This design was run with a modified .lib file in place of the original IHP SG13G2 PDK's. Gate delays, capacitances and power were changed (see the excerpt below), so these are not the results of the original IHP SG13G2. The PDK's .lef, .gds and wire RC files are unchanged.

File: src/rtl/pipeline_hazard_unit_if.sv
// pipeline_hazard_unit_if
//   Bundles the hazard unit's datapath-facing signals: stage register
//   indices and control bits, the data-memory wait handshake, the debugger
//   ebreak/resume pair, the per-stage stall/clear controls, status flags and
//   performance counters.
//   Modports:
//     slave  - the hazard unit (consumes datapath state, drives controls)
//     master - the datapath/debugger side
interface pipeline_hazard_unit_if #(
  parameter int REG_W = 5,
  parameter int CNT_W = 32
);
  logic             ebreak;
  logic             resume;
  logic [REG_W-1:0] ID_rs0;
  logic [REG_W-1:0] ID_rs1;
  logic [REG_W-1:0] EX_rs0;
  logic [REG_W-1:0] EX_rs1;
  logic [REG_W-1:0] EX_rd;
  logic [REG_W-1:0] MEM_rd;
  logic             ID_branch_type;
  logic             ID_jalr;
  logic             ID_jump;
  logic             EX_alusrc0;
  logic             EX_alusrc1;
  logic             EX_mem_write;
  logic             EX_regwrite;
  logic             EX_jal_or_jalr;
  logic             MEM_mem_to_reg;
  logic             MEM_mem_req;
  logic             mem_ready;
  logic             cnt_clr;

  logic             IF_stall;
  logic             ID_stall;
  logic             ID_clear;
  logic             EX_stall;
  logic             EX_clear;
  logic             MEM_stall;
  logic             MEM_clear;
  logic             WB_stall;
  logic             WB_clear;
  logic             halted;
  logic             mem_timeout;
  logic [CNT_W-1:0] stall_cycles;
  logic [CNT_W-1:0] flush_count;

  modport slave (
    input  ebreak, resume, ID_rs0, ID_rs1, EX_rs0, EX_rs1, EX_rd, MEM_rd,
           ID_branch_type, ID_jalr, ID_jump, EX_alusrc0, EX_alusrc1,
           EX_mem_write, EX_regwrite, EX_jal_or_jalr, MEM_mem_to_reg,
           MEM_mem_req, mem_ready, cnt_clr,
    output IF_stall, ID_stall, ID_clear, EX_stall, EX_clear, MEM_stall,
           MEM_clear, WB_stall, WB_clear, halted, mem_timeout,
           stall_cycles, flush_count
  );

  modport master (
    output ebreak, resume, ID_rs0, ID_rs1, EX_rs0, EX_rs1, EX_rd, MEM_rd,
           ID_branch_type, ID_jalr, ID_jump, EX_alusrc0, EX_alusrc1,
           EX_mem_write, EX_regwrite, EX_jal_or_jalr, MEM_mem_to_reg,
           MEM_mem_req, mem_ready, cnt_clr,
    input  IF_stall, ID_stall, ID_clear, EX_stall, EX_clear, MEM_stall,
           MEM_clear, WB_stall, WB_clear, halted, mem_timeout,
           stall_cycles, flush_count
  );
endinterface

File: src/rtl/pipeline_hazard_unit.sv
// pipeline_hazard_unit
//   Stall/flush controller for a five-stage RV32I pipeline. Combinational
//   load-use and branch-operand hazard detection, a data-memory wait state
//   with timeout watchdog, a debugger halt on ebreak, and saturating
//   stall/flush performance counters.
//   Ports:
//     clk   - rising-edge clock
//     rst_n - synchronous active-low reset
//     hz    - pipeline_hazard_unit_if.slave (all datapath/debug signals)
//
//   state | meaning
//   ------+---------------------------------------------------------------
//   RUN   | normal issue; hazards resolved by stall/bubble insertion
//   WAIT  | data memory access outstanding; watchdog counting
//   HALT  | frozen for debugger (ebreak or watchdog); leaves on resume
module pipeline_hazard_unit #(
  parameter int REG_W       = 5,
  parameter int CNT_W       = 32,
  parameter int MEM_TIMEOUT = 256
) (
  input  logic                  clk,
  input  logic                  rst_n,
  pipeline_hazard_unit_if.slave hz
);
  localparam int WC_W = (MEM_TIMEOUT < 1) ? 1 : $clog2(MEM_TIMEOUT + 1);
  localparam logic [WC_W-1:0] WC_LAST = WC_W'(MEM_TIMEOUT - 1);
  localparam bit WD_EN = (MEM_TIMEOUT > 0);

  typedef enum logic [1:0] {RUN, WAIT, HALT} state_t;

  state_t            state, state_nxt;
  logic [WC_W-1:0]   wait_cnt;
  logic              to_flag;
  logic [CNT_W-1:0]  stall_cnt, flush_cnt;

  logic ex_haz, id_haz, mwait, wd_fire;
  logic if_stall, id_stall, ex_stall, mem_stall, wb_stall;
  logic id_clear, ex_clear, mem_clear, wb_clear;

  // Load-use: the loaded register is only consumed through a real register
  // operand; a store's data operand (rs1) consumes it regardless of alusrc.
  always_comb begin
    logic rs0_hit, rs1_hit;
    rs0_hit = (hz.EX_rs0 == hz.MEM_rd) && !hz.EX_alusrc0 && !hz.EX_jal_or_jalr;
    rs1_hit = (hz.EX_rs1 == hz.MEM_rd) &&
              ((!hz.EX_alusrc1 && !hz.EX_jal_or_jalr) || hz.EX_mem_write);
    ex_haz  = hz.MEM_mem_to_reg && (hz.MEM_rd != '0) && (rs0_hit || rs1_hit);
  end

  // Branch operands are resolved in ID, so any in-flight producer in EX or a
  // load in MEM blocks it. jalr only reads rs0.
  always_comb begin
    logic ex_w, mem_w, use0, use1;
    ex_w   = hz.EX_regwrite && (hz.EX_rd != '0);
    mem_w  = hz.MEM_mem_to_reg && (hz.MEM_rd != '0);
    use0   = hz.ID_branch_type || hz.ID_jalr;
    use1   = hz.ID_branch_type;
    id_haz = (use0 && ((ex_w && hz.ID_rs0 == hz.EX_rd) || (mem_w && hz.ID_rs0 == hz.MEM_rd))) ||
             (use1 && ((ex_w && hz.ID_rs1 == hz.EX_rd) || (mem_w && hz.ID_rs1 == hz.MEM_rd)));
  end

  assign mwait   = hz.MEM_mem_req && !hz.mem_ready;
  assign wd_fire = WD_EN && (state != HALT) && mwait && (wait_cnt == WC_LAST);

  always_comb begin
    state_nxt = state;
    if_stall  = 1'b0;
    id_stall  = 1'b0;
    ex_stall  = 1'b0;
    mem_stall = 1'b0;
    wb_stall  = 1'b0;
    id_clear  = 1'b0;
    ex_clear  = 1'b0;
    mem_clear = 1'b0;
    wb_clear  = 1'b0;
    if (!rst_n) begin
      state_nxt = RUN;
      id_clear  = 1'b1;
      ex_clear  = 1'b1;
      mem_clear = 1'b1;
      wb_clear  = 1'b1;
    end else if (state == HALT) begin
      // A pending memory wait is ignored on the resume cycle, so a watchdog
      // halt abandons the stuck access and lets MEM advance.
      if (hz.resume) begin
        ex_clear  = 1'b1;
        state_nxt = RUN;
      end else begin
        {if_stall, id_stall, ex_stall, mem_stall, wb_stall} = '1;
      end
    end else if (mwait) begin
      {if_stall, id_stall, ex_stall, mem_stall} = '1;
      wb_clear  = 1'b1;
      state_nxt = wd_fire ? HALT : WAIT;
    end else if (hz.ebreak) begin
      {if_stall, id_stall, ex_stall, mem_stall, wb_stall} = '1;
      state_nxt = HALT;
    end else begin
      state_nxt = RUN;
      if (ex_haz) begin
        {if_stall, id_stall, ex_stall} = '1;
        mem_clear = 1'b1;
      end else if (id_haz) begin
        {if_stall, id_stall} = '1;
        ex_clear = 1'b1;
      end else if (hz.ID_jump) begin
        id_clear = 1'b1;
      end
    end
  end

  always_ff @(posedge clk) begin
    if (!rst_n) begin
      state     <= RUN;
      wait_cnt  <= '0;
      to_flag   <= 1'b0;
      stall_cnt <= '0;
      flush_cnt <= '0;
    end else begin
      state    <= state_nxt;
      wait_cnt <= (state != HALT && mwait && !wd_fire) ? wait_cnt + 1'b1 : '0;
      if (wd_fire) to_flag <= 1'b1;
      if (hz.cnt_clr) begin
        stall_cnt <= '0;
        flush_cnt <= '0;
      end else begin
        if (if_stall && state != HALT && stall_cnt != '1)
          stall_cnt <= stall_cnt + 1'b1;
        if ((id_clear || ex_clear || mem_clear) && flush_cnt != '1)
          flush_cnt <= flush_cnt + 1'b1;
      end
    end
  end

  assign hz.IF_stall     = if_stall;
  assign hz.ID_stall     = id_stall;
  assign hz.EX_stall     = ex_stall;
  assign hz.MEM_stall    = mem_stall;
  assign hz.WB_stall     = wb_stall;
  assign hz.ID_clear     = id_clear;
  assign hz.EX_clear     = ex_clear;
  assign hz.MEM_clear    = mem_clear;
  assign hz.WB_clear     = wb_clear;
  // Status is masked while reset is held so it reads cleared immediately,
  // not only after the reset edge.
  assign hz.halted       = rst_n && (state == HALT);
  assign hz.mem_timeout  = rst_n && to_flag;
  assign hz.stall_cycles = rst_n ? stall_cnt : '0;
  assign hz.flush_count  = rst_n ? flush_cnt : '0;
endmodule
File: src/flat_wrapper.sv
// flat-port wrapper written by rule: the top's interface ports become plain ports
module pipeline_hazard_unit_flat 
#(
  parameter int REG_W       = 5,
  parameter int CNT_W       = 32,
  parameter int MEM_TIMEOUT = 256
)
  (clk, rst_n, hz_ebreak, hz_resume, hz_ID_rs0, hz_ID_rs1, hz_EX_rs0, hz_EX_rs1, hz_EX_rd, hz_MEM_rd, hz_ID_branch_type, hz_ID_jalr, hz_ID_jump, hz_EX_alusrc0, hz_EX_alusrc1, hz_EX_mem_write, hz_EX_regwrite, hz_EX_jal_or_jalr, hz_MEM_mem_to_reg, hz_MEM_mem_req, hz_mem_ready, hz_cnt_clr, hz_IF_stall, hz_ID_stall, hz_ID_clear, hz_EX_stall, hz_EX_clear, hz_MEM_stall, hz_MEM_clear, hz_WB_stall, hz_WB_clear, hz_halted, hz_mem_timeout, hz_stall_cycles, hz_flush_count);
  pipeline_hazard_unit_if #(.REG_W(REG_W), .CNT_W(CNT_W)) hz_i ();
  input  logic clk;
  input  logic rst_n;
  input wire logic [$bits(hz_i.ebreak)-1:0] hz_ebreak;
  input wire logic [$bits(hz_i.resume)-1:0] hz_resume;
  input wire logic [$bits(hz_i.ID_rs0)-1:0] hz_ID_rs0;
  input wire logic [$bits(hz_i.ID_rs1)-1:0] hz_ID_rs1;
  input wire logic [$bits(hz_i.EX_rs0)-1:0] hz_EX_rs0;
  input wire logic [$bits(hz_i.EX_rs1)-1:0] hz_EX_rs1;
  input wire logic [$bits(hz_i.EX_rd)-1:0] hz_EX_rd;
  input wire logic [$bits(hz_i.MEM_rd)-1:0] hz_MEM_rd;
  input wire logic [$bits(hz_i.ID_branch_type)-1:0] hz_ID_branch_type;
  input wire logic [$bits(hz_i.ID_jalr)-1:0] hz_ID_jalr;
  input wire logic [$bits(hz_i.ID_jump)-1:0] hz_ID_jump;
  input wire logic [$bits(hz_i.EX_alusrc0)-1:0] hz_EX_alusrc0;
  input wire logic [$bits(hz_i.EX_alusrc1)-1:0] hz_EX_alusrc1;
  input wire logic [$bits(hz_i.EX_mem_write)-1:0] hz_EX_mem_write;
  input wire logic [$bits(hz_i.EX_regwrite)-1:0] hz_EX_regwrite;
  input wire logic [$bits(hz_i.EX_jal_or_jalr)-1:0] hz_EX_jal_or_jalr;
  input wire logic [$bits(hz_i.MEM_mem_to_reg)-1:0] hz_MEM_mem_to_reg;
  input wire logic [$bits(hz_i.MEM_mem_req)-1:0] hz_MEM_mem_req;
  input wire logic [$bits(hz_i.mem_ready)-1:0] hz_mem_ready;
  input wire logic [$bits(hz_i.cnt_clr)-1:0] hz_cnt_clr;
  output wire logic [$bits(hz_i.IF_stall)-1:0] hz_IF_stall;
  output wire logic [$bits(hz_i.ID_stall)-1:0] hz_ID_stall;
  output wire logic [$bits(hz_i.ID_clear)-1:0] hz_ID_clear;
  output wire logic [$bits(hz_i.EX_stall)-1:0] hz_EX_stall;
  output wire logic [$bits(hz_i.EX_clear)-1:0] hz_EX_clear;
  output wire logic [$bits(hz_i.MEM_stall)-1:0] hz_MEM_stall;
  output wire logic [$bits(hz_i.MEM_clear)-1:0] hz_MEM_clear;
  output wire logic [$bits(hz_i.WB_stall)-1:0] hz_WB_stall;
  output wire logic [$bits(hz_i.WB_clear)-1:0] hz_WB_clear;
  output wire logic [$bits(hz_i.halted)-1:0] hz_halted;
  output wire logic [$bits(hz_i.mem_timeout)-1:0] hz_mem_timeout;
  output wire logic [$bits(hz_i.stall_cycles)-1:0] hz_stall_cycles;
  output wire logic [$bits(hz_i.flush_count)-1:0] hz_flush_count;
  assign hz_i.ebreak = hz_ebreak;
  assign hz_i.resume = hz_resume;
  assign hz_i.ID_rs0 = hz_ID_rs0;
  assign hz_i.ID_rs1 = hz_ID_rs1;
  assign hz_i.EX_rs0 = hz_EX_rs0;
  assign hz_i.EX_rs1 = hz_EX_rs1;
  assign hz_i.EX_rd = hz_EX_rd;
  assign hz_i.MEM_rd = hz_MEM_rd;
  assign hz_i.ID_branch_type = hz_ID_branch_type;
  assign hz_i.ID_jalr = hz_ID_jalr;
  assign hz_i.ID_jump = hz_ID_jump;
  assign hz_i.EX_alusrc0 = hz_EX_alusrc0;
  assign hz_i.EX_alusrc1 = hz_EX_alusrc1;
  assign hz_i.EX_mem_write = hz_EX_mem_write;
  assign hz_i.EX_regwrite = hz_EX_regwrite;
  assign hz_i.EX_jal_or_jalr = hz_EX_jal_or_jalr;
  assign hz_i.MEM_mem_to_reg = hz_MEM_mem_to_reg;
  assign hz_i.MEM_mem_req = hz_MEM_mem_req;
  assign hz_i.mem_ready = hz_mem_ready;
  assign hz_i.cnt_clr = hz_cnt_clr;
  assign hz_IF_stall = hz_i.IF_stall;
  assign hz_ID_stall = hz_i.ID_stall;
  assign hz_ID_clear = hz_i.ID_clear;
  assign hz_EX_stall = hz_i.EX_stall;
  assign hz_EX_clear = hz_i.EX_clear;
  assign hz_MEM_stall = hz_i.MEM_stall;
  assign hz_MEM_clear = hz_i.MEM_clear;
  assign hz_WB_stall = hz_i.WB_stall;
  assign hz_WB_clear = hz_i.WB_clear;
  assign hz_halted = hz_i.halted;
  assign hz_mem_timeout = hz_i.mem_timeout;
  assign hz_stall_cycles = hz_i.stall_cycles;
  assign hz_flush_count = hz_i.flush_count;
  pipeline_hazard_unit #(.REG_W(REG_W), .CNT_W(CNT_W), .MEM_TIMEOUT(MEM_TIMEOUT)) u_core (.clk(clk), .rst_n(rst_n), .hz(hz_i));
endmodule
File: config.mk
export PLATFORM = ihp-sg13g2
export DESIGN_NAME = pipeline_hazard_unit_flat
export DESIGN_NICKNAME = d
export VERILOG_FILES = /design/src/rtl/pipeline_hazard_unit_if.sv /design/src/rtl/pipeline_hazard_unit.sv /design/src/flat_wrapper.sv
export SDC_FILE = /design/constraint.sdc
export NUM_CORES = 1
export LEC_CHECK = 0
export ABC_AREA = 1
export BUFFER_PORTS_ARGS = -buffer_cell sg13g2_buf_2
export CORE_UTILIZATION = 50
export DETAILED_ROUTE_END_ITERATION = 6
export LIB_FILES = /design/modified/sg13g2_stdcell_typ_1p20V_25C.lib
export PLACE_DENSITY_LB_ADDON = 0.08
export SLEW_MARGIN = 20
export SYNTH_ARGS = -nofsm -noshare
export SYNTH_HDL_FRONTEND = slang
export SYNTH_SLANG_ARGS = --single-unit
File: constraint.sdc
create_clock -name clk -period 2.25 [get_ports clk]
set_clock_uncertainty 0.1 [all_clocks]
set_input_delay 0.225 -clock clk [delete_from_list [all_inputs] [get_ports clk]]
set_output_delay 0.225 -clock clk [all_outputs]
set_load 0.02 [all_outputs]
File: ihp-sg13g2_excerpts/config.mk
# Some lines of ihp-sg13g2/config.mk
# A value set with ?= is a default, which the design's own settings replace.
export DONT_USE_CELLS += \
sg13g2_lgcp_1 \
sg13g2_sighold \
sg13g2_slgcp_1 \
sg13g2_dfrbp_2
export IO_PLACER_V ?= Metal2
export IO_PLACER_H ?= Metal3
export MIN_ROUTING_LAYER    ?= Metal2
export MAX_ROUTING_LAYER    ?= Metal5
File: ihp-sg13g2_excerpts/tech.lef
# Some lines of ihp-sg13g2/lef/sg13g2_tech.lef
LAYER Metal1
  TYPE ROUTING ;
  DIRECTION HORIZONTAL ;
  PITCH 0.42 ;
  WIDTH 0.16 ;
END Metal1
LAYER Metal2
  TYPE ROUTING ;
  DIRECTION VERTICAL ;
  PITCH 0.48 ;
  WIDTH 0.20 ;
END Metal2
LAYER Metal3
  TYPE ROUTING ;
  DIRECTION HORIZONTAL ;
  PITCH 0.42 ;
  WIDTH 0.20 ;
END Metal3
LAYER Metal4
  TYPE ROUTING ;
  DIRECTION VERTICAL ;
  PITCH 0.48 ;
  WIDTH 0.20 ;
END Metal4
LAYER Metal5
  TYPE ROUTING ;
  DIRECTION HORIZONTAL ;
  PITCH 0.42 ;
  WIDTH 0.20 ;
END Metal5
# Some lines of ihp-sg13g2/lef/sg13g2_stdcell.lef
SITE CoreSite
  CLASS CORE ;
  SIZE 0.48 BY 3.78 ;
END CoreSite
File: ihp-sg13g2_excerpts/setRC.tcl
# Some lines of ihp-sg13g2/setRC.tcl
# kohm/um and pF/um, for estimates until the routed wires are extracted.
set_layer_rc -layer Metal2 -resistance 2.53519E-03 -capacitance 1.69121E-04
set_layer_rc -layer Metal3 -resistance 1.54329E-03 -capacitance 1.82832E-04
set_layer_rc -layer Metal4 -resistance 6.31424E-04 -capacitance 1.66454E-04
set_layer_rc -layer Metal5 -resistance 6.84051E-04 -capacitance 8.57431E-05
set_wire_rc -signal -resistance 2.07259E-03 -capacitance 1.73072E-04
set_wire_rc -clock -resistance 2.48603E-03 -capacitance 1.44812E-04
File: ihp-sg13g2_excerpts/modified/cells.lib
/* modified .lib: these are not the original PDK's values */
/* An excerpt, not the whole library; the values are the modified ones that the flow read. It holds,
   for a selection of cell families, the type with the most instances after synthesis of the first
   run. It also covers part of the worst setup path after layout of the first run. Delay tables are
   given for some arcs of that path, cut to the rows and columns near its slews and loads. Where
   several tables fit an arc's edges, the slowest sets its delay; tables that set no delay on this
   path are left out. Further tables are examples, with their first few index points only.
   Everything else is left out. */
/* /design/modified/sg13g2_stdcell_typ_1p20V_25C.lib (modified) */
library (sg13g2_stdcell_typ_1p20V_25C) {
  delay_model : table_lookup;
  capacitive_load_unit (1,pf);
  leakage_power_unit : "1pW";
  time_unit : "1ns";
  voltage_unit : "1V";
  nom_voltage : 1.2;
  power_lut_template (POWER_7x7ds1) {
    variable_1 : input_transition_time;
    variable_2 : total_output_net_capacitance;
  }
  lu_table_template (TIMING_DELAY_7x7ds1) {
    variable_1 : input_net_transition;
    variable_2 : total_output_net_capacitance;
  }
  power_lut_template (passive_POWER_7x1ds1) {
    variable_1 : input_transition_time;
  }
  cell (sg13g2_a21oi_1) {
    area : 9.072;
    cell_leakage_power : 54.949;
    pin (Y) {
      direction : "output";
      function : "!((A1*A2)+B1)";
      timing () {
        related_pin : "B1";
        timing_sense : negative_unate;
        timing_type : combinational;
        when : "(A1 * !A2)";
        cell_rise (TIMING_DELAY_7x7ds1) {
          index_1 ("0.0186, 0.0966, 0.174");
          index_2 ("0.001, 0.0234");
          values ( \
            "0.0508896, 0.204564", \
            "0.0821953, 0.245087", \
            "0.101272, 0.283731" \
          );
        }
      }
    }
    pin (A1) {
      direction : "input";
      capacitance : 0.00259197;
    }
    pin (A2) {
      direction : "input";
      capacitance : 0.00262256;
    }
    pin (B1) {
      direction : "input";
      capacitance : 0.00247533;
    }
  }
  cell (sg13g2_and3_1) {
    area : 12.7008;
    cell_leakage_power : 65.9979;
    pin (X) {
      direction : "output";
      function : "(A*B*C)";
      timing () {
        related_pin : "A";
        timing_sense : positive_unate;
        timing_type : combinational;
        cell_rise (TIMING_DELAY_7x7ds1) {
          index_1 ("0.0186, 0.0966, 0.174");
          index_2 ("0.001, 0.0234, 0.039");
          values ( \
            "0.123164, 0.226746, 0.286975", \
            "0.166729, 0.271011, 0.331635", \
            "0.198443, 0.304828, 0.365482" \
          );
        }
      }
    }
    pin (A) {
      direction : "input";
      capacitance : 0.00185108;
    }
    pin (B) {
      direction : "input";
      capacitance : 0.00183552;
    }
    pin (C) {
      direction : "input";
      capacitance : 0.00184141;
    }
  }
  cell (sg13g2_buf_1) {
    area : 7.2576;
    cell_leakage_power : 51.849;
    pin (X) {
      direction : "output";
      function : "A";
      timing () {
        related_pin : "A";
        timing_sense : positive_unate;
        timing_type : combinational;
        cell_fall (TIMING_DELAY_7x7ds1) {
          index_1 ("0.0186, 0.0966");
          index_2 ("0.001, 0.0234, 0.039");
          values ( \
            "0.063238, 0.129469, 0.171329", \
            "0.102578, 0.170563, 0.212502" \
          );
        }
      }
    }
    pin (A) {
      direction : "input";
      capacitance : 0.00153911;
    }
  }
  cell (sg13g2_dfrbpq_1) {
    area : 48.9888;
    cell_leakage_power : 306.31;
    pin (Q) {
      direction : "output";
      function : "IQ";
      timing () {
        related_pin : "CLK";
        timing_sense : non_unate;
        timing_type : rising_edge;
        cell_rise (TIMING_DELAY_7x7ds1) {
          index_1 ("0.0186, 0.0966");
          index_2 ("0.001, 0.0234");
          values ( \
            "0.139118, 0.197185", \
            "0.172556, 0.231135" \
          );
        }
      }
    }
    pin (CLK) {
      direction : "input";
      capacitance : 0.00213265;
      internal_power () {
        rise_power (passive_POWER_7x1ds1) {
          index_1 ("0.0186, 0.0966");
          values ( \
            "0.0115991, 0.0111935" \
          );
        }
      }
    }
    pin (D) {
      direction : "input";
      capacitance : 0.00109311;
    }
    pin (RESET_B) {
      direction : "input";
      capacitance : 0.00391673;
    }
    ff (IQ,IQN) {
      clear : "RESET_B'";
      clocked_on : "CLK";
      next_state : "D";
    }
  }
  cell (sg13g2_inv_1) {
    area : 5.4432;
    cell_leakage_power : 31.5016;
    pin (Y) {
      direction : "output";
      function : "!(A)";
      timing () {
        related_pin : "A";
        timing_sense : negative_unate;
        timing_type : combinational;
        cell_rise (TIMING_DELAY_7x7ds1) {
          index_1 ("0.0186, 0.0966");
          index_2 ("0.001, 0.0234, 0.039");
          values ( \
            "0.0312583, 0.129043, 0.194768", \
            "0.0605468, 0.193616, 0.26196" \
          );
        }
      }
      internal_power () {
        related_pin : "A";
        rise_power (POWER_7x7ds1) {
          index_1 ("0.0186, 0.0966");
          index_2 ("0.001, 0.0234, 0.039");
          values ( \
            "0.0013969, 0.00179633, 0.00179084", \
            "0.00139649, 0.00157398, 0.00164451" \
          );
        }
      }
    }
    pin (A) {
      direction : "input";
      capacitance : 0.00237998;
    }
  }
  cell (sg13g2_nand2_1) {
    area : 7.2576;
    cell_leakage_power : 56.8719;
    pin (Y) {
      direction : "output";
      function : "!(A*B)";
      internal_power () {
        related_pin : "B";
        rise_power (POWER_7x7ds1) {
          index_1 ("0.0186, 0.0966, 0.174");
          index_2 ("0.001, 0.0234");
          values ( \
            "0.00212915, 0.00229019", \
            "0.00196264, 0.0021416", \
            "0.00208962, 0.00207429" \
          );
        }
      }
    }
    pin (A) {
      direction : "input";
      capacitance : 0.00213559;
    }
    pin (B) {
      direction : "input";
      capacitance : 0.00220381;
    }
  }
  cell (sg13g2_nand3b_1) {
    area : 12.7008;
    pin (Y) {
      direction : "output";
      function : "!(!A_N*B*C)";
      timing () {
        related_pin : "B";
        timing_sense : negative_unate;
        timing_type : combinational;
        cell_rise (TIMING_DELAY_7x7ds1) {
          index_1 ("0.0186, 0.0966, 0.174");
          index_2 ("0.001, 0.0234");
          values ( \
            "0.025967, 0.0829882", \
            "0.0507631, 0.121584", \
            "0.0643362, 0.152648" \
          );
        }
      }
    }
    pin (A_N) {
      direction : "input";
      capacitance : 0.00164469;
    }
    pin (B) {
      direction : "input";
      capacitance : 0.00220009;
    }
    pin (C) {
      direction : "input";
      capacitance : 0.00221248;
    }
  }
  cell (sg13g2_nand4_1) {
    area : 10.8864;
    pin (Y) {
      direction : "output";
      function : "!(A*B*C*D)";
      timing () {
        related_pin : "A";
        timing_sense : negative_unate;
        timing_type : combinational;
        cell_fall (TIMING_DELAY_7x7ds1) {
          index_1 ("0.0186, 0.0966");
          index_2 ("0.001, 0.0234, 0.039");
          values ( \
            "0.0508566, 0.210227, 0.319256", \
            "0.0741226, 0.239856, 0.349294" \
          );
        }
      }
      timing () {
        related_pin : "C";
        timing_sense : negative_unate;
        timing_type : combinational;
        cell_fall (TIMING_DELAY_7x7ds1) {
          index_1 ("0.0186, 0.0966");
          index_2 ("0.001, 0.0234");
          values ( \
            "0.0704788, 0.228831", \
            "0.0933076, 0.255521" \
          );
        }
      }
    }
    pin (A) {
      direction : "input";
      capacitance : 0.00212456;
    }
    pin (B) {
      direction : "input";
      capacitance : 0.00222765;
    }
    pin (C) {
      direction : "input";
      capacitance : 0.00224151;
    }
    pin (D) {
      direction : "input";
      capacitance : 0.00221951;
    }
  }
  cell (sg13g2_nor2_1) {
    area : 7.2576;
    cell_leakage_power : 48.0956;
    pin (Y) {
      direction : "output";
      function : "!(A+B)";
    }
    pin (A) {
      direction : "input";
      capacitance : 0.00294946;
    }
    pin (B) {
      direction : "input";
      capacitance : 0.00283149;
    }
  }
  cell (sg13g2_nor4_2) {
    area : 21.7728;
    pin (Y) {
      direction : "output";
      function : "!(A+B+C+D)";
      timing () {
        related_pin : "A";
        timing_sense : negative_unate;
        timing_type : combinational;
        cell_rise (TIMING_DELAY_7x7ds1) {
          index_1 ("0.0186, 0.0966, 0.174");
          index_2 ("0.001, 0.0468, 0.078");
          values ( \
            "0.107868, 0.374531, 0.553379", \
            "0.13256, 0.399756, 0.579247", \
            "0.148715, 0.418704, 0.598399" \
          );
        }
      }
    }
    pin (A) {
      direction : "input";
      capacitance : 0.00558611;
    }
    pin (B) {
      direction : "input";
      capacitance : 0.00554565;
    }
    pin (C) {
      direction : "input";
      capacitance : 0.0055019;
    }
    pin (D) {
      direction : "input";
      capacitance : 0.00536795;
    }
  }
  cell (sg13g2_o21ai_1) {
    area : 9.072;
    cell_leakage_power : 59.5208;
    pin (Y) {
      direction : "output";
      function : "!((A1+A2)*B1)";
      timing () {
        related_pin : "A1";
        timing_sense : negative_unate;
        timing_type : combinational;
        cell_rise (TIMING_DELAY_7x7ds1) {
          index_1 ("0.0186, 0.0966, 0.174");
          index_2 ("0.001, 0.0234, 0.039");
          values ( \
            "0.0695152, 0.232572, 0.344223", \
            "0.0991622, 0.266273, 0.378219", \
            "0.118439, 0.295116, 0.407471" \
          );
        }
      }
    }
    pin (A1) {
      direction : "input";
      capacitance : 0.00266352;
    }
    pin (A2) {
      direction : "input";
      capacitance : 0.00263907;
    }
    pin (B1) {
      direction : "input";
      capacitance : 0.00253561;
    }
  }
  cell (sg13g2_tiehi) {
    area : 7.2576;
    cell_leakage_power : 40.0656;
    pin (L_HI) {
      direction : "output";
      function : "1";
    }
  }
  cell (sg13g2_xnor2_1) {
    area : 14.5152;
    cell_leakage_power : 91.5405;
    pin (Y) {
      direction : "output";
      function : "!(A^B)";
      timing () {
        related_pin : "A";
        timing_sense : non_unate;
        timing_type : combinational;
        cell_rise (TIMING_DELAY_7x7ds1) {
          index_1 ("0.0186, 0.0966, 0.174");
          index_2 ("0.001, 0.0234, 0.039");
          values ( \
            "0.08377, 0.287079, 0.425574", \
            "0.126184, 0.336618, 0.475674", \
            "0.152533, 0.379405, 0.519662" \
          );
        }
      }
    }
    pin (A) {
      direction : "input";
      capacitance : 0.00449743;
    }
    pin (B) {
      direction : "input";
      capacitance : 0.00407065;
    }
  }
}
(results with the modified .lib)
# Yosys cells after proc, flatten, opt, wreduce, memory -nomap -nowiden
# Index checks and enable logic that the tools add are counted.
# word_totals
out_inout_bits,75
reg_bits,76
inputBits,46
wordCells,106
# op_classes
n_reduce_logical,39
mux,46
n_bitwise,1
n_eq_ne,12
addsub,3
# op_table
operator,n
$add A32 B1 Y32 const B,2
$mux W32,2
$ne A32 B32 Y1 const B,2
$mux W1,39
$eq A5 B5 Y1,6
$logic_and A1 B1 Y1,22
$mux W2,5
$reduce_bool A5 Y1,2
$add A9 B1 Y9 const B,1
$eq A9 B8 Y1 const B,1
$logic_or A1 B1 Y1,8
$logic_not A1 Y1,5
$ne A2 B2 Y1 const B,2
$eq A2 B2 Y1 const B,1
$reduce_and A2 Y1,1
$reduce_or A2 Y1,1
$not A1 Y1,1

# Depth between registers and ports, before layout
# Gate-level depths: netlist of the first run.
# logic_depth
depth_word,15
depth_mapped,21
mapped_depth_nobuf,19

# Worst setup path after synthesis of the first run
# Ideal clock, no wire load.
# synth_timing
path_kind,reg-to-reg
from,register u_core.stall_cnt[1]
to,register u_core.stall_cnt[7]
n_path_buf,3
slack_ns,0.130
stages_incl_launch_ff,22
arrival_ns,1.918
cell_sequence,dfrbpq_1 -> nand2_2 -> nor2b_2 -> nand4_1 -> nor2b_2 -> nand4_1 -> nor2b_2 -> nand4_1 -> nor2b_1 -> nand4_1 -> nor2b_2 -> nand4_1 -> nor2b_2 -> nand4_1 -> buf_4 -> nand2_2 -> buf_16 -> buf_16 -> nand2_2 -> nand2_1 -> nand2_2 -> inv_2
# synth_between
elab_chain_len,2
# synth_rtl
element,line,text
start: declaration,pipeline_hazard_unit.sv:34,"logic [CNT_W-1:0] stall_cnt, flush_cnt;"
start signal: assignment,pipeline_hazard_unit.sv:128,stall_cnt <= stall_cnt + 1'b1;
"parallel branches: the longest is 2 deep, another holds $add A32 B1 Y32",n/a,
# Several ways; the timed one is not identified.
# A chain may end at the register's enable or synchronous reset.

# Worst setup path in the final report of the first run
# layout_timing
from,register u_core.flush_cnt[2]
to,register u_core.flush_cnt[28]
# layout_between
elab_chain_len,2
# layout_rtl
element,line,text
start: declaration,pipeline_hazard_unit.sv:34,
start signal: assignment,pipeline_hazard_unit.sv:130,flush_cnt <= flush_cnt + 1'b1;
"parallel branches: the longest is 2 deep, another holds $add A32 B1 Y32",n/a,
# Several ways; the timed one is not identified.

# Cells and area after synthesis of the first run, for the excerpt's cell types
# synth_cell_usage
cell,n,total_area_um2
nand2_1,226,1640.2
inv_1,153,832.8
dfrbpq_1,76,3723.1
nor2_1,53,384.7
buf_1,51,370.1
xnor2_1,38,551.6
a21oi_1,26,235.9
nand4_1,21,228.6
o21ai_1,13,117.9
nand3b_1,3,38.1
nor4_2,1,21.8
and3_1,1,12.7
tiehi,1,7.3
types not in the excerpt (14),217,2333.3
total,880,10498.1

# Worst setup path after layout of the first run, arc by arc
# Loads are pin plus wire capacitance. Wire resistance can move a delay away from a plain table lookup.
# layout_launch
path_kind,reg-to-reg
launch_clk_at_ns,0.3019
# layout_arcs
cell,pins,edges,wire_delay_in_ns,input_transition_ns,fanout,load_pF,cell_delay_ns,t_out_ns
dfrbpq_1,CLK -> Q,rise -> rise,0.0000,0.0310,4,0.0115,0.1716,0.4735
nand4_1,C -> Y,rise -> fall,0.0001,0.0495,2,0.0138,0.1705,0.6441
nor4_2,A -> Y,fall -> rise,0.0003,0.1603,3,0.0092,0.1943,0.8387
nand3_1,C -> Y,rise -> fall,0.0001,0.1358,2,0.0110,0.1396,0.9783
nor3_2,C -> Y,fall -> rise,0.0001,0.1040,1,0.0035,0.0802,1.0586
nand3_1,A -> Y,rise -> fall,0.0000,0.0697,1,0.0078,0.0926,1.1512
nor2_2,B -> Y,fall -> rise,0.0001,0.0812,1,0.0057,0.0622,1.2136
nand4_1,A -> Y,rise -> fall,0.0001,0.0500,1,0.0062,0.0981,1.3118
nor2b_2,A -> Y,fall -> rise,0.0001,0.0948,4,0.0134,0.0887,1.4005
nand4_1,A -> Y,rise -> fall,0.0002,0.0788,2,0.0104,0.1376,1.5383
nor2_2,A -> Y,fall -> rise,0.0001,0.1325,3,0.0087,0.0926,1.6310
nand4_1,A -> Y,rise -> fall,0.0001,0.0606,2,0.0116,0.1406,1.7717
buf_8,A -> X,fall -> fall,0.0001,0.1423,7,0.0353,0.1527,1.9245
buf_1,A -> X,fall -> fall,0.0000,0.0389,3,0.0103,0.1010,2.0255
nand3b_1,B -> Y,fall -> rise,0.0001,0.0490,2,0.0064,0.0508,2.0764
nand2_1,A -> Y,rise -> fall,0.0000,0.0527,1,0.0033,0.0452,2.1216
a21oi_1,B1 -> Y,fall -> rise,0.0000,0.0378,1,0.0022,0.0666,2.1883
# layout_capture
arrival_ns,2.1883
t_required_ns,2.3410
slack_ns,0.1527

(results with the modified .lib)
==> impl_metrics.tcl, run 1 <==
set metrics [dict create \
    clk_latency_ps 310 \
    row_count 37 \
    yosysTopAreaCell "dfrbpq_1" \
    clkTransAtPathRegs_ps 30 \
    hold-path-endpoint "u_core.to_flag" \
    die_w_um 180 \
    grt_usage_pct 8.06 \
    grt_overflow 0 \
    status "finished with violations" \
    hold_viol 0 \
    peakVddDrop_mv 5.56 \
    worst_pin_slew_ps 241 \
    firstDrtPassIters 4 \
    slowest_delay_ps 190 \
    synth_sequential_area_ratio_pct 35.5 \
    antenna_found_initial 0 \
    worstRegToRegCells 16 \
    synth_top_area_share_pct 35.5 \
    dominantRegCellSynth "dfrbpq_1" \
    final_nets 1136 \
    critPathTopFamily "simple AND/OR/NAND/NOR gates" \
    timing.critical_path.mode_cell "nand4_1" \
    dp.cells 1057 \
    drcViolationCount 0 \
    tapCellCount 0 \
    ff2ff_setup_slack_ps 150 \
    synth.distinct_cells 27 \
    ys_seq_elements 76 \
    synth.yosys.warnings 1 \
    synthTopCellsByArea "dfrbpq_1, nand2_1, inv_1" \
    crit_path_cell_trace "nand4_1 > nor4_2 > nand3_1 > nor3_2 > nand3_1 > nor2_2 > nand4_1 > nor2b_2 > nand4_1 > nor2_2 > nand4_1 > buf_8 > buf_1 > nand3b_1 > nand2_1 > a21oi_1" \
    grt_pass1_vias 5129 \
    start_util_pct 52.0 \
    drive_gt1_share_pct 20.9 \
    worstHoldStart "rst_n" \
    critPathSlowestCell "nor4_2" \
    timing.fmax_ghz 0.477 \
    antenna_cells 0 \
    fp.dieH_um 180 \
    slew_violations 0 \
    clock-sinks 76 \
    cts_tree "built" \
    fin_util_pct 63.8 \
    totalWireLength_um 19100 \
    grt_setup_unrepaired "yes" \
    die_area_um2 32400 \
    areaGrowthSynthToFinish_pct 22.8 \
    htreeDepth 4 \
    avgSynthCellArea_um2 11.9 \
    worst-path-max-fanout 7 \
    numPortBuffers 120 \
    setup_viol 0 \
    timing.final.crit_period_ps 2100 \
    clock_path_buffers 2 \
    wl_per_cell_um 17.4 \
    finalWorstSetupSlack_ps 153 \
    ant_nets 0 \
    max_slew_margin_pct 90.4 \
    num_vias 5134 \
    clock_tree.root_cell "buf_8" \
    grt_pass1_wl_um 30500 \
    fin_cells 1092 \
    ys_top_cells_by_count "nand2_1, inv_1, dfrbpq_1, nand3_1, nor2_1" \
    post-place-ws_ps 68.1 \
    r2r_start "u_core.flush_cnt[2]" \
    min_path_cells 3 \
    cts_buffers 17 \
    r2r_end "u_core.flush_cnt[28]" \
    violations "max-fanout violations" \
    cp.arrival_ps 2190 \
    path_class "reg -> reg" \
    hpwl_um 15300 \
    syn_area_um2 10500 \
    gp_congestion 0.491 \
    critPathRequiredTime_ps 2340 \
    timing.final.crit_share_pct 93.2 \
    ios 121 \
    path_buf_inv 2 \
    cp-start-kind "register" \
    drt_iter0_markers 154 \
    synthCells 880 \
    total_leakage_power_nw 332 \
    grt_max_degree 17 \
    num-fill-cells 1135 \
    max_cap_violations 0 \
    end_kind "register" \
    drv_fanout 1 \
    core_um2 20200 \
    synth_most_common_cell "nand2_1" \
    power_density_nw_per_um2 275 \
    min_path_type "in -> reg" \
    viasPerCell 4.70 \
]
==> cell type report <==
cell class	instances	area, µm²	area share (%)
Multi-Input combinational cell	563	5170	40.1
Inverter	169	949	7.36
Clock buffer	17	749	5.81
Tie cell	76	552	4.28
Timing Repair Buffer	187	1720	13.4
Clock inverter	4	21.8	0.169
Sequential cell	76	3730	28.9
==> how the worst max path moves through the flow <==
stage | startpoint | end | slack [ps] | cells past startpoint
after global placement | u_core.flush_cnt[0] | u_core.flush_cnt[25] | 110 | 16
after global routing | u_core.flush_cnt[0] | u_core.flush_cnt[28] | -70 | 16
after floorplan | u_core.stall_cnt[1] | u_core.stall_cnt[7] | 130 | 21
after detailed placement | u_core.flush_cnt[0] | u_core.flush_cnt[9] | 70 | 17
after CTS | u_core.flush_cnt[0] | u_core.flush_cnt[7] | 60 | 16
final | u_core.flush_cnt[2] | u_core.flush_cnt[28] | 150 | 16
==> worst register-to-register path, stage delays in order, from the launching register on <==
cell	delay, ps
dfrbpq_1	170
nand4_1	170
nor4_2	190
nand3_1	140
nor3_2	80
nand3_1	90
nor2_2	60
nand4_1	100
nor2b_2	90
nand4_1	140
nor2_2	90
nand4_1	140
buf_8	150
buf_1	100
nand3b_1	50
nand2_1	50
a21oi_1	70
==> layout by cell type (no fill, tap or decap), drive strengths merged <==
cell / Yosys / layout
nand2: 262 / 262
buf: 71 / 204
inv: 169 / 173
tiehi: 1 / 76
dfrbpq: 76 / 76
nand3: 55 / 55
nor2: 53 / 53
xnor2: 38 / 38
xor2: 27 / 27
a21oi: 26 / 26
nor2b: 23 / 23
nor3: 22 / 22
nand4: 21 / 21
nand2b: 14 / 14
o21ai: 13 / 13
nor4: 4 / 4
nand3b: 3 / 3
and2: 1 / 1
and3: 1 / 1
==> metal layers <==
layer   wire, µm  GRT usage, %
Metal4       326             0
Metal5         0             0
Metal3      7100          11.5
Metal2     11600          21.9
==> registers in the layout, indices dropped and copies added (netlist names) <==
register and count:
u_core.stall_cnt 32, u_core.flush_cnt 32, u_core.state 2, u_core.wait_cnt 9, u_core.to_flag 1
==> power breakdown <==
| part | internal (mW) | total (mW) | switching (mW) |
|---|---|---|---|
| sequential | 1.94 | 1.95 | 0.00755 |
| clock | 1.01 | 1.36 | 0.352 |
| combinational | 0.0999 | 0.241 | 0.141 |
==> stage by stage <==
step	hold slack (ps)	area, µm²	total power [mW]	TNS [ps]
3_3_place_gp	128	11800	2.19	0
5_1_grt	37.2	12900	3.67	-849
2_1_floorplan	115	11000	2.13	0
6_report	46.5	12900	3.55	0
4_1_cts	26.8	12600	3.57	0
3_5_place_dp	127	11800	2.19	0
==> timing repair <==
action                                  4_1_cts  5_1_grt
endpoints found under the setup margin        0       60
hold buffers                                  0        0
resized for setup                             0       49
setup buffers                                 0       14
==> logic make-up after synthesis <==
logic type,synth area share (%)
DFF,35.5
and+or+nand+nor,36.4
buffers and inverters,15.7
other,0.0691
AOI/OAI and AO/OA,3.37
xor gates and xnor gates,8.99
(Power assumes the default switching activity.)
==> run 2: changes to the inputs <==
--- a/config.mk
+++ b/config.mk
@@ -5,7 +5,6 @@
 export SDC_FILE = /design/constraint.sdc
 export NUM_CORES = 1
 export LEC_CHECK = 0
-export ABC_AREA = 1
 export BUFFER_PORTS_ARGS = -buffer_cell sg13g2_buf_2
 export CORE_UTILIZATION = 50
 export DETAILED_ROUTE_END_ITERATION = 6
(results with the modified .lib)
==> impl_metrics.tcl, run 2 <==
set metrics [dict create \
    cts_resized 0 \
    grt_setup_unrepaired "no" \
    fp.dieH_um 172 \
    setup_viol 0 \
    p_int_mw 2.50 \
    grt_overflow 0 \
    ys_seq_elements 76 \
    synthTopCellsByArea "dfrbpq_1, and2_1, xnor2_1" \
    layout_common_cells "buf_2, and2_1, dfrbpq_1, tiehi, nor2_1" \
    critPathRequiredTime_ps 2380 \
    clock_tree.root_cell "buf_4" \
    hpwl_um 15000 \
    ys_top_cells_by_count "and2_1, dfrbpq_1, nor2_1, buf_1, xnor2_1" \
    viasPerCell 5.52 \
    clock_path_buffers 2 \
    metal4_usage_pct 0 \
    worst-path-max-fanout 6 \
    switching_share_pct 14.2 \
    firstDrtPassIters 4 \
    synth_most_common_cell "and2_1" \
    totalWireLength_um 18300 \
    core_um2 18100 \
    clock-sinks 76 \
    drcViolationCount 0 \
    switchingPower_mw 0.414 \
    max_slew_margin_pct 87.6 \
    row_count 35 \
    synth_top_area_share_pct 39.5 \
    ios 121 \
    clkTransAtPathRegs_ps 40 \
    grt_max_degree 17 \
    cp-start-kind "register" \
    timing.final.crit_period_ps 1950 \
    slew_violations 0 \
    path_class "reg -> reg" \
    p_clk_share_pct 27.8 \
    drv_fanout 1 \
    top_regs "u_core.flush_cnt x32, u_core.stall_cnt x32, u_core.wait_cnt x9" \
    hold_viol 0 \
    grt_pass1_vias 4671 \
    syn_area_um2 9430 \
    status "finished with violations" \
    timing.fmax_ghz 0.512 \
    seq_power_share_pct 66.0 \
    num-fill-cells 1009 \
    mostFrequentLayoutCell "buf_2" \
    synth.distinct_cells 36 \
    min_path_type "in -> reg" \
    htreeDepth 4 \
    antenna_cells 0 \
    dp.cells 809 \
    drive_gt1_share_pct 18.2 \
    dominantRegCellSynth "dfrbpq_1" \
    cts_hold_buffers 0 \
    die_area_um2 29700 \
    violations "max-fanout violations" \
    die_w_um 172 \
    synthCells 651 \
    areaGrowthSynthToFinish_pct 16.5 \
    cp.arrival_ps 2090 \
    ant_nets 0 \
    hold-worst-slack_ps 63.7 \
    grtUsagemetal3_pct 12.0 \
    num_vias 4585 \
    end_kind "register" \
    peakVddDrop_mv 7.23 \
    grt_usage_pct 8.67 \
    cts_buffers 17 \
    total_leakage_power_nw 317 \
    drt_iter0_markers 238 \
    p_comb_share_pct 6.1 \
    start_util_pct 52.1 \
    gp_congestion 0.505 \
    wl_per_cell_um 22.0 \
    numPortBuffers 120 \
    avgSynthCellArea_um2 14.5 \
    fin_util_pct 60.7 \
    timing.final.crit_share_pct 86.8 \
    synth.yosys.warnings 1 \
    max_cap_violations 0 \
    grt_use_metal2_pct 24.0 \
    grt_busiest_layer "Metal2" \
    yosysTopAreaCell "dfrbpq_1" \
    antenna_found_initial 0 \
    cts_setup_buffers 0 \
    final_nets 874 \
    synth_sequential_area_ratio_pct 39.5 \
    fin_tns_setup_ps 0 \
    power_density_nw_per_um2 265 \
    worst_pin_slew_ps 311 \
    fin_cells 830 \
    clk_latency_ps 350 \
    cts_tree "built" \
    grt_pass1_wl_um 29700 \
    tapCellCount 0 \
]
run 2: path summary, 6_finish.rpt:
kind / from / endpoint / slack [ps] / cells past startpoint
min: hz_cnt_clr / u_core.flush_cnt[17] / 60 / 3
max: u_core.stall_cnt[16] / u_core.stall_cnt[20] / 300 / 9
max reg2reg: u_core.stall_cnt[16] / u_core.stall_cnt[20] / 300 / 9
min reg2reg: u_core.wait_cnt[0] / u_core.wait_cnt[0] / 150 / 1
run 2: critical path, stage by stage (launching register included):
cell,delay [ps]
dfrbpq_1,210
and3_2,240
and4_1,250
and4_1,260
nand4_1,140
nand3_1,140
buf_1,210
nor4_2,80
a21o_1,140
a21oi_1,80
run 2: kinds of logic (layout without fill, tap and decap cells):
group	after synthesis	after routing	synth area share [%]
AO/OA/AOI/OAI	58	58	6.25
XOR/XNOR	69	69	10.6
buffers and inverters	109	213	10.1
flip-flops	76	76	39.5
multiplexers	4	4	0.769
other	1	76	0.0769
AND/OR/NAND/NOR	334	334	32.7
run 2: power groups by stage:
stage / clock network, mW / registers, mW / logic [mW]
after floorplan: 0 / 1.95 / 0.122
after global placement: 0 / 1.95 / 0.172
after detailed placement: 0 / 1.95 / 0.176
after CTS: 0.834 / 1.92 / 0.177
after global routing: 0.901 / 1.92 / 0.203
final: 0.811 / 1.93 / 0.178
run 2: area by class of cell:
class / count / area, µm² / share of cell area [%]
tie cells: 76 / 552 / 5.02
inverters: 37 / 203 / 1.85
multi-input cells: 465 / 4750 / 43.2
flip-flops and latches: 76 / 3720 / 33.9
clock buffers: 17 / 392 / 3.57
repair buffers: 155 / 1340 / 12.2
clock inverters: 4 / 21.8 / 0.198
run 2: stage by stage:
step           instance area [µm²]  worst slack, ps  total power, mW
6_report                     11000              296             2.91
5_1_grt                      11000              130             3.03
4_1_cts                      11000              310             2.93
3_5_place_dp                 10600              187             2.12
3_3_place_gp                 10600              273             2.12
2_1_floorplan                 9980              432             2.07
run 2: metal layers:
metal	vias up	wire length, µm
Metal5	-	0
Metal2	2000	10400
Metal1	2447	-
Metal4	0	970
Metal3	138	6910
==> run 3: changes to the inputs <==
--- a/config.mk
+++ b/config.mk
@@ -5,7 +5,7 @@
 export SDC_FILE = /design/constraint.sdc
 export NUM_CORES = 1
 export LEC_CHECK = 0
-export BUFFER_PORTS_ARGS = -buffer_cell sg13g2_buf_2
+export BUFFER_PORTS_ARGS = -buffer_cell sg13g2_buf_4
 export CORE_UTILIZATION = 50
 export DETAILED_ROUTE_END_ITERATION = 6
 export LIB_FILES = /design/modified/sg13g2_stdcell_typ_1p20V_25C.lib
(results with the modified .lib)
==> impl_metrics.tcl, run 3 (synthesized netlist as in run 2, its figures left out) <==
set metrics [dict create \
    status "finished with violations" \
    violations "max-fanout violations" \
    worstRegToRegCells 9 \
    cts_resized 0 \
    grt_pass1_vias 4645 \
    grt_overflow 0 \
    fin_tns_setup_ps 0 \
    row_count 35 \
    timing.final.crit_period_ps 1960 \
    wl_per_cell_um 22.4 \
    grt_usage_pct 8.80 \
    die_w_um 172 \
    ant_nets 0 \
    timing.final.crit_share_pct 87.0 \
    end_kind "register" \
    core_um2 18100 \
    hold_viol 0 \
    cts_setup_buffers 0 \
    fp.dieH_um 172 \
    num_vias 4555 \
    antenna_found_initial 0 \
    areaGrowthSynthToFinish_pct 23.4 \
    cp.arrival_ps 2110 \
    cts_buffers 17 \
    top_regs "u_core.flush_cnt x32, u_core.stall_cnt x32, u_core.wait_cnt x9" \
    dpl_cell_area_um2 11200 \
    finalWorstSetupSlack_ps 293 \
    die_area_um2 29700 \
    gp_congestion 0.500 \
    clock_tree.root_cell "buf_4" \
    dr_wl_metal4_um 803 \
    grtUsagemetal3_pct 12.0 \
    total_power_mw 2.93 \
    layout_common_cells "buf_4, and2_1, dfrbpq_1, tiehi, nor2_1" \
    antenna_cells 0 \
    drt_iter0_markers 186 \
    viasPerCell 5.49 \
    hpwl_um 15400 \
    max_slew_margin_pct 86.8 \
    metal4_usage_pct 0.690 \
    hold-worst-slack_ps 33.8 \
    firstDrtPassIters 4 \
    grt_pass1_wl_um 29900 \
    clock_path_buffers 2 \
    drv_fanout 1 \
    critPathRequiredTime_ps 2410 \
    slowest_delay_ps 280 \
    clkTransAtPathRegs_ps 40 \
    clk_latency_ps 360 \
    setup_viol 0 \
    cts_tree "built" \
    grt_max_degree 17 \
    final_nets 874 \
    mostFrequentLayoutCell "buf_4" \
    clock-sinks 76 \
    ios 121 \
    worst-path-max-fanout 8 \
    grt_setup_unrepaired "no" \
    cts_hold_buffers 0 \
    fin_cells 830 \
    timing.fmax_ghz 0.511 \
    wl_metal3_um 6980 \
    drive_gt1_share_pct 18.2 \
    tapCellCount 0 \
    start_util_pct 52.1 \
    worst_pin_slew_ps 331 \
    grt_busiest_layer "Metal2" \
    power_density_nw_per_um2 252 \
    max_cap_violations 0 \
    slew_violations 0 \
    crit_path_cell_trace "nand4_1 > nor4_2 > and2_1 > nor3_2 > a22oi_1 > nand2_2 > buf_1 > a21oi_1 > nand2b_1" \
    cp-start-kind "register" \
    critPathSlowestCell "a22oi_1" \
    wl_metal2_um 10800 \
    multi_input_area_um2 4750 \
    post-place-ws_ps 134 \
    fin_util_pct 64.3 \
    peakVddDrop_mv 4.19 \
    dp.cells 809 \
    grt_use_metal2_pct 23.9 \
    min_path_type "in -> reg" \
    total_leakage_power_nw 304 \
    path_class "reg -> reg" \
    seq_area_um2 3720 \
    final_cell_area_um2 11600 \
    numPortBuffers 120 \
    totalWireLength_um 18600 \
    min_path_cells 3 \
    num-fill-cells 923 \
    drcViolationCount 0 \
    htreeDepth 4 \
]
-- run 3: cell types whose count changed in the layout (fill, tap and decap cells not counted) --
cell   before  now
buf_2     121    1
buf_4       1  121
-- run 3: final timing paths --
| kind | from | slack [ps] | to |
|---|---|---|---|
| worst max-delay path | u_core.flush_cnt[15] | 290 | u_core.flush_cnt[28] |
| worst min-delay path | rst_n | 30 | u_core.state[1] |
| worst max register to register | u_core.flush_cnt[15] | 290 | u_core.flush_cnt[28] |
| worst min register to register | u_core.wait_cnt[0] | 160 | u_core.wait_cnt[0] |
-- run 3: worst max-delay path: cells and delay by family (launching register included) --
family,cells,cell delay [ps]
flip-flops,1,220
buffers and inverters,1,170
AND/OR/NAND/NOR,6,960
AO/OA/AOI/OAI,2,390
-- run 3: where the power goes --
group	total, mW	switching [mW]	internal, mW
Combinational	0.201	0.113	0.0884
Clock	0.808	0.297	0.512
Sequential	1.93	0.00276	1.92
Total	2.93	0.412	2.52
-- run 3: layout make-up --
type / count / area share [%]
Inverter: 37 / 1.75
Clock inverter: 4 / 0.187
Clock buffer: 17 / 3.37
Sequential cell: 76 / 32.0
Timing Repair Buffer: 155 / 17.2
Multi-Input combinational cell: 465 / 40.8
Tie cell: 76 / 4.74
-- run 3: metal layers --
metal,vias to the layer above,share of wire (%)
Metal5,-,0
Metal4,0,4.3
Metal3,110,38
Metal2,1996,58
Metal1,2449,-
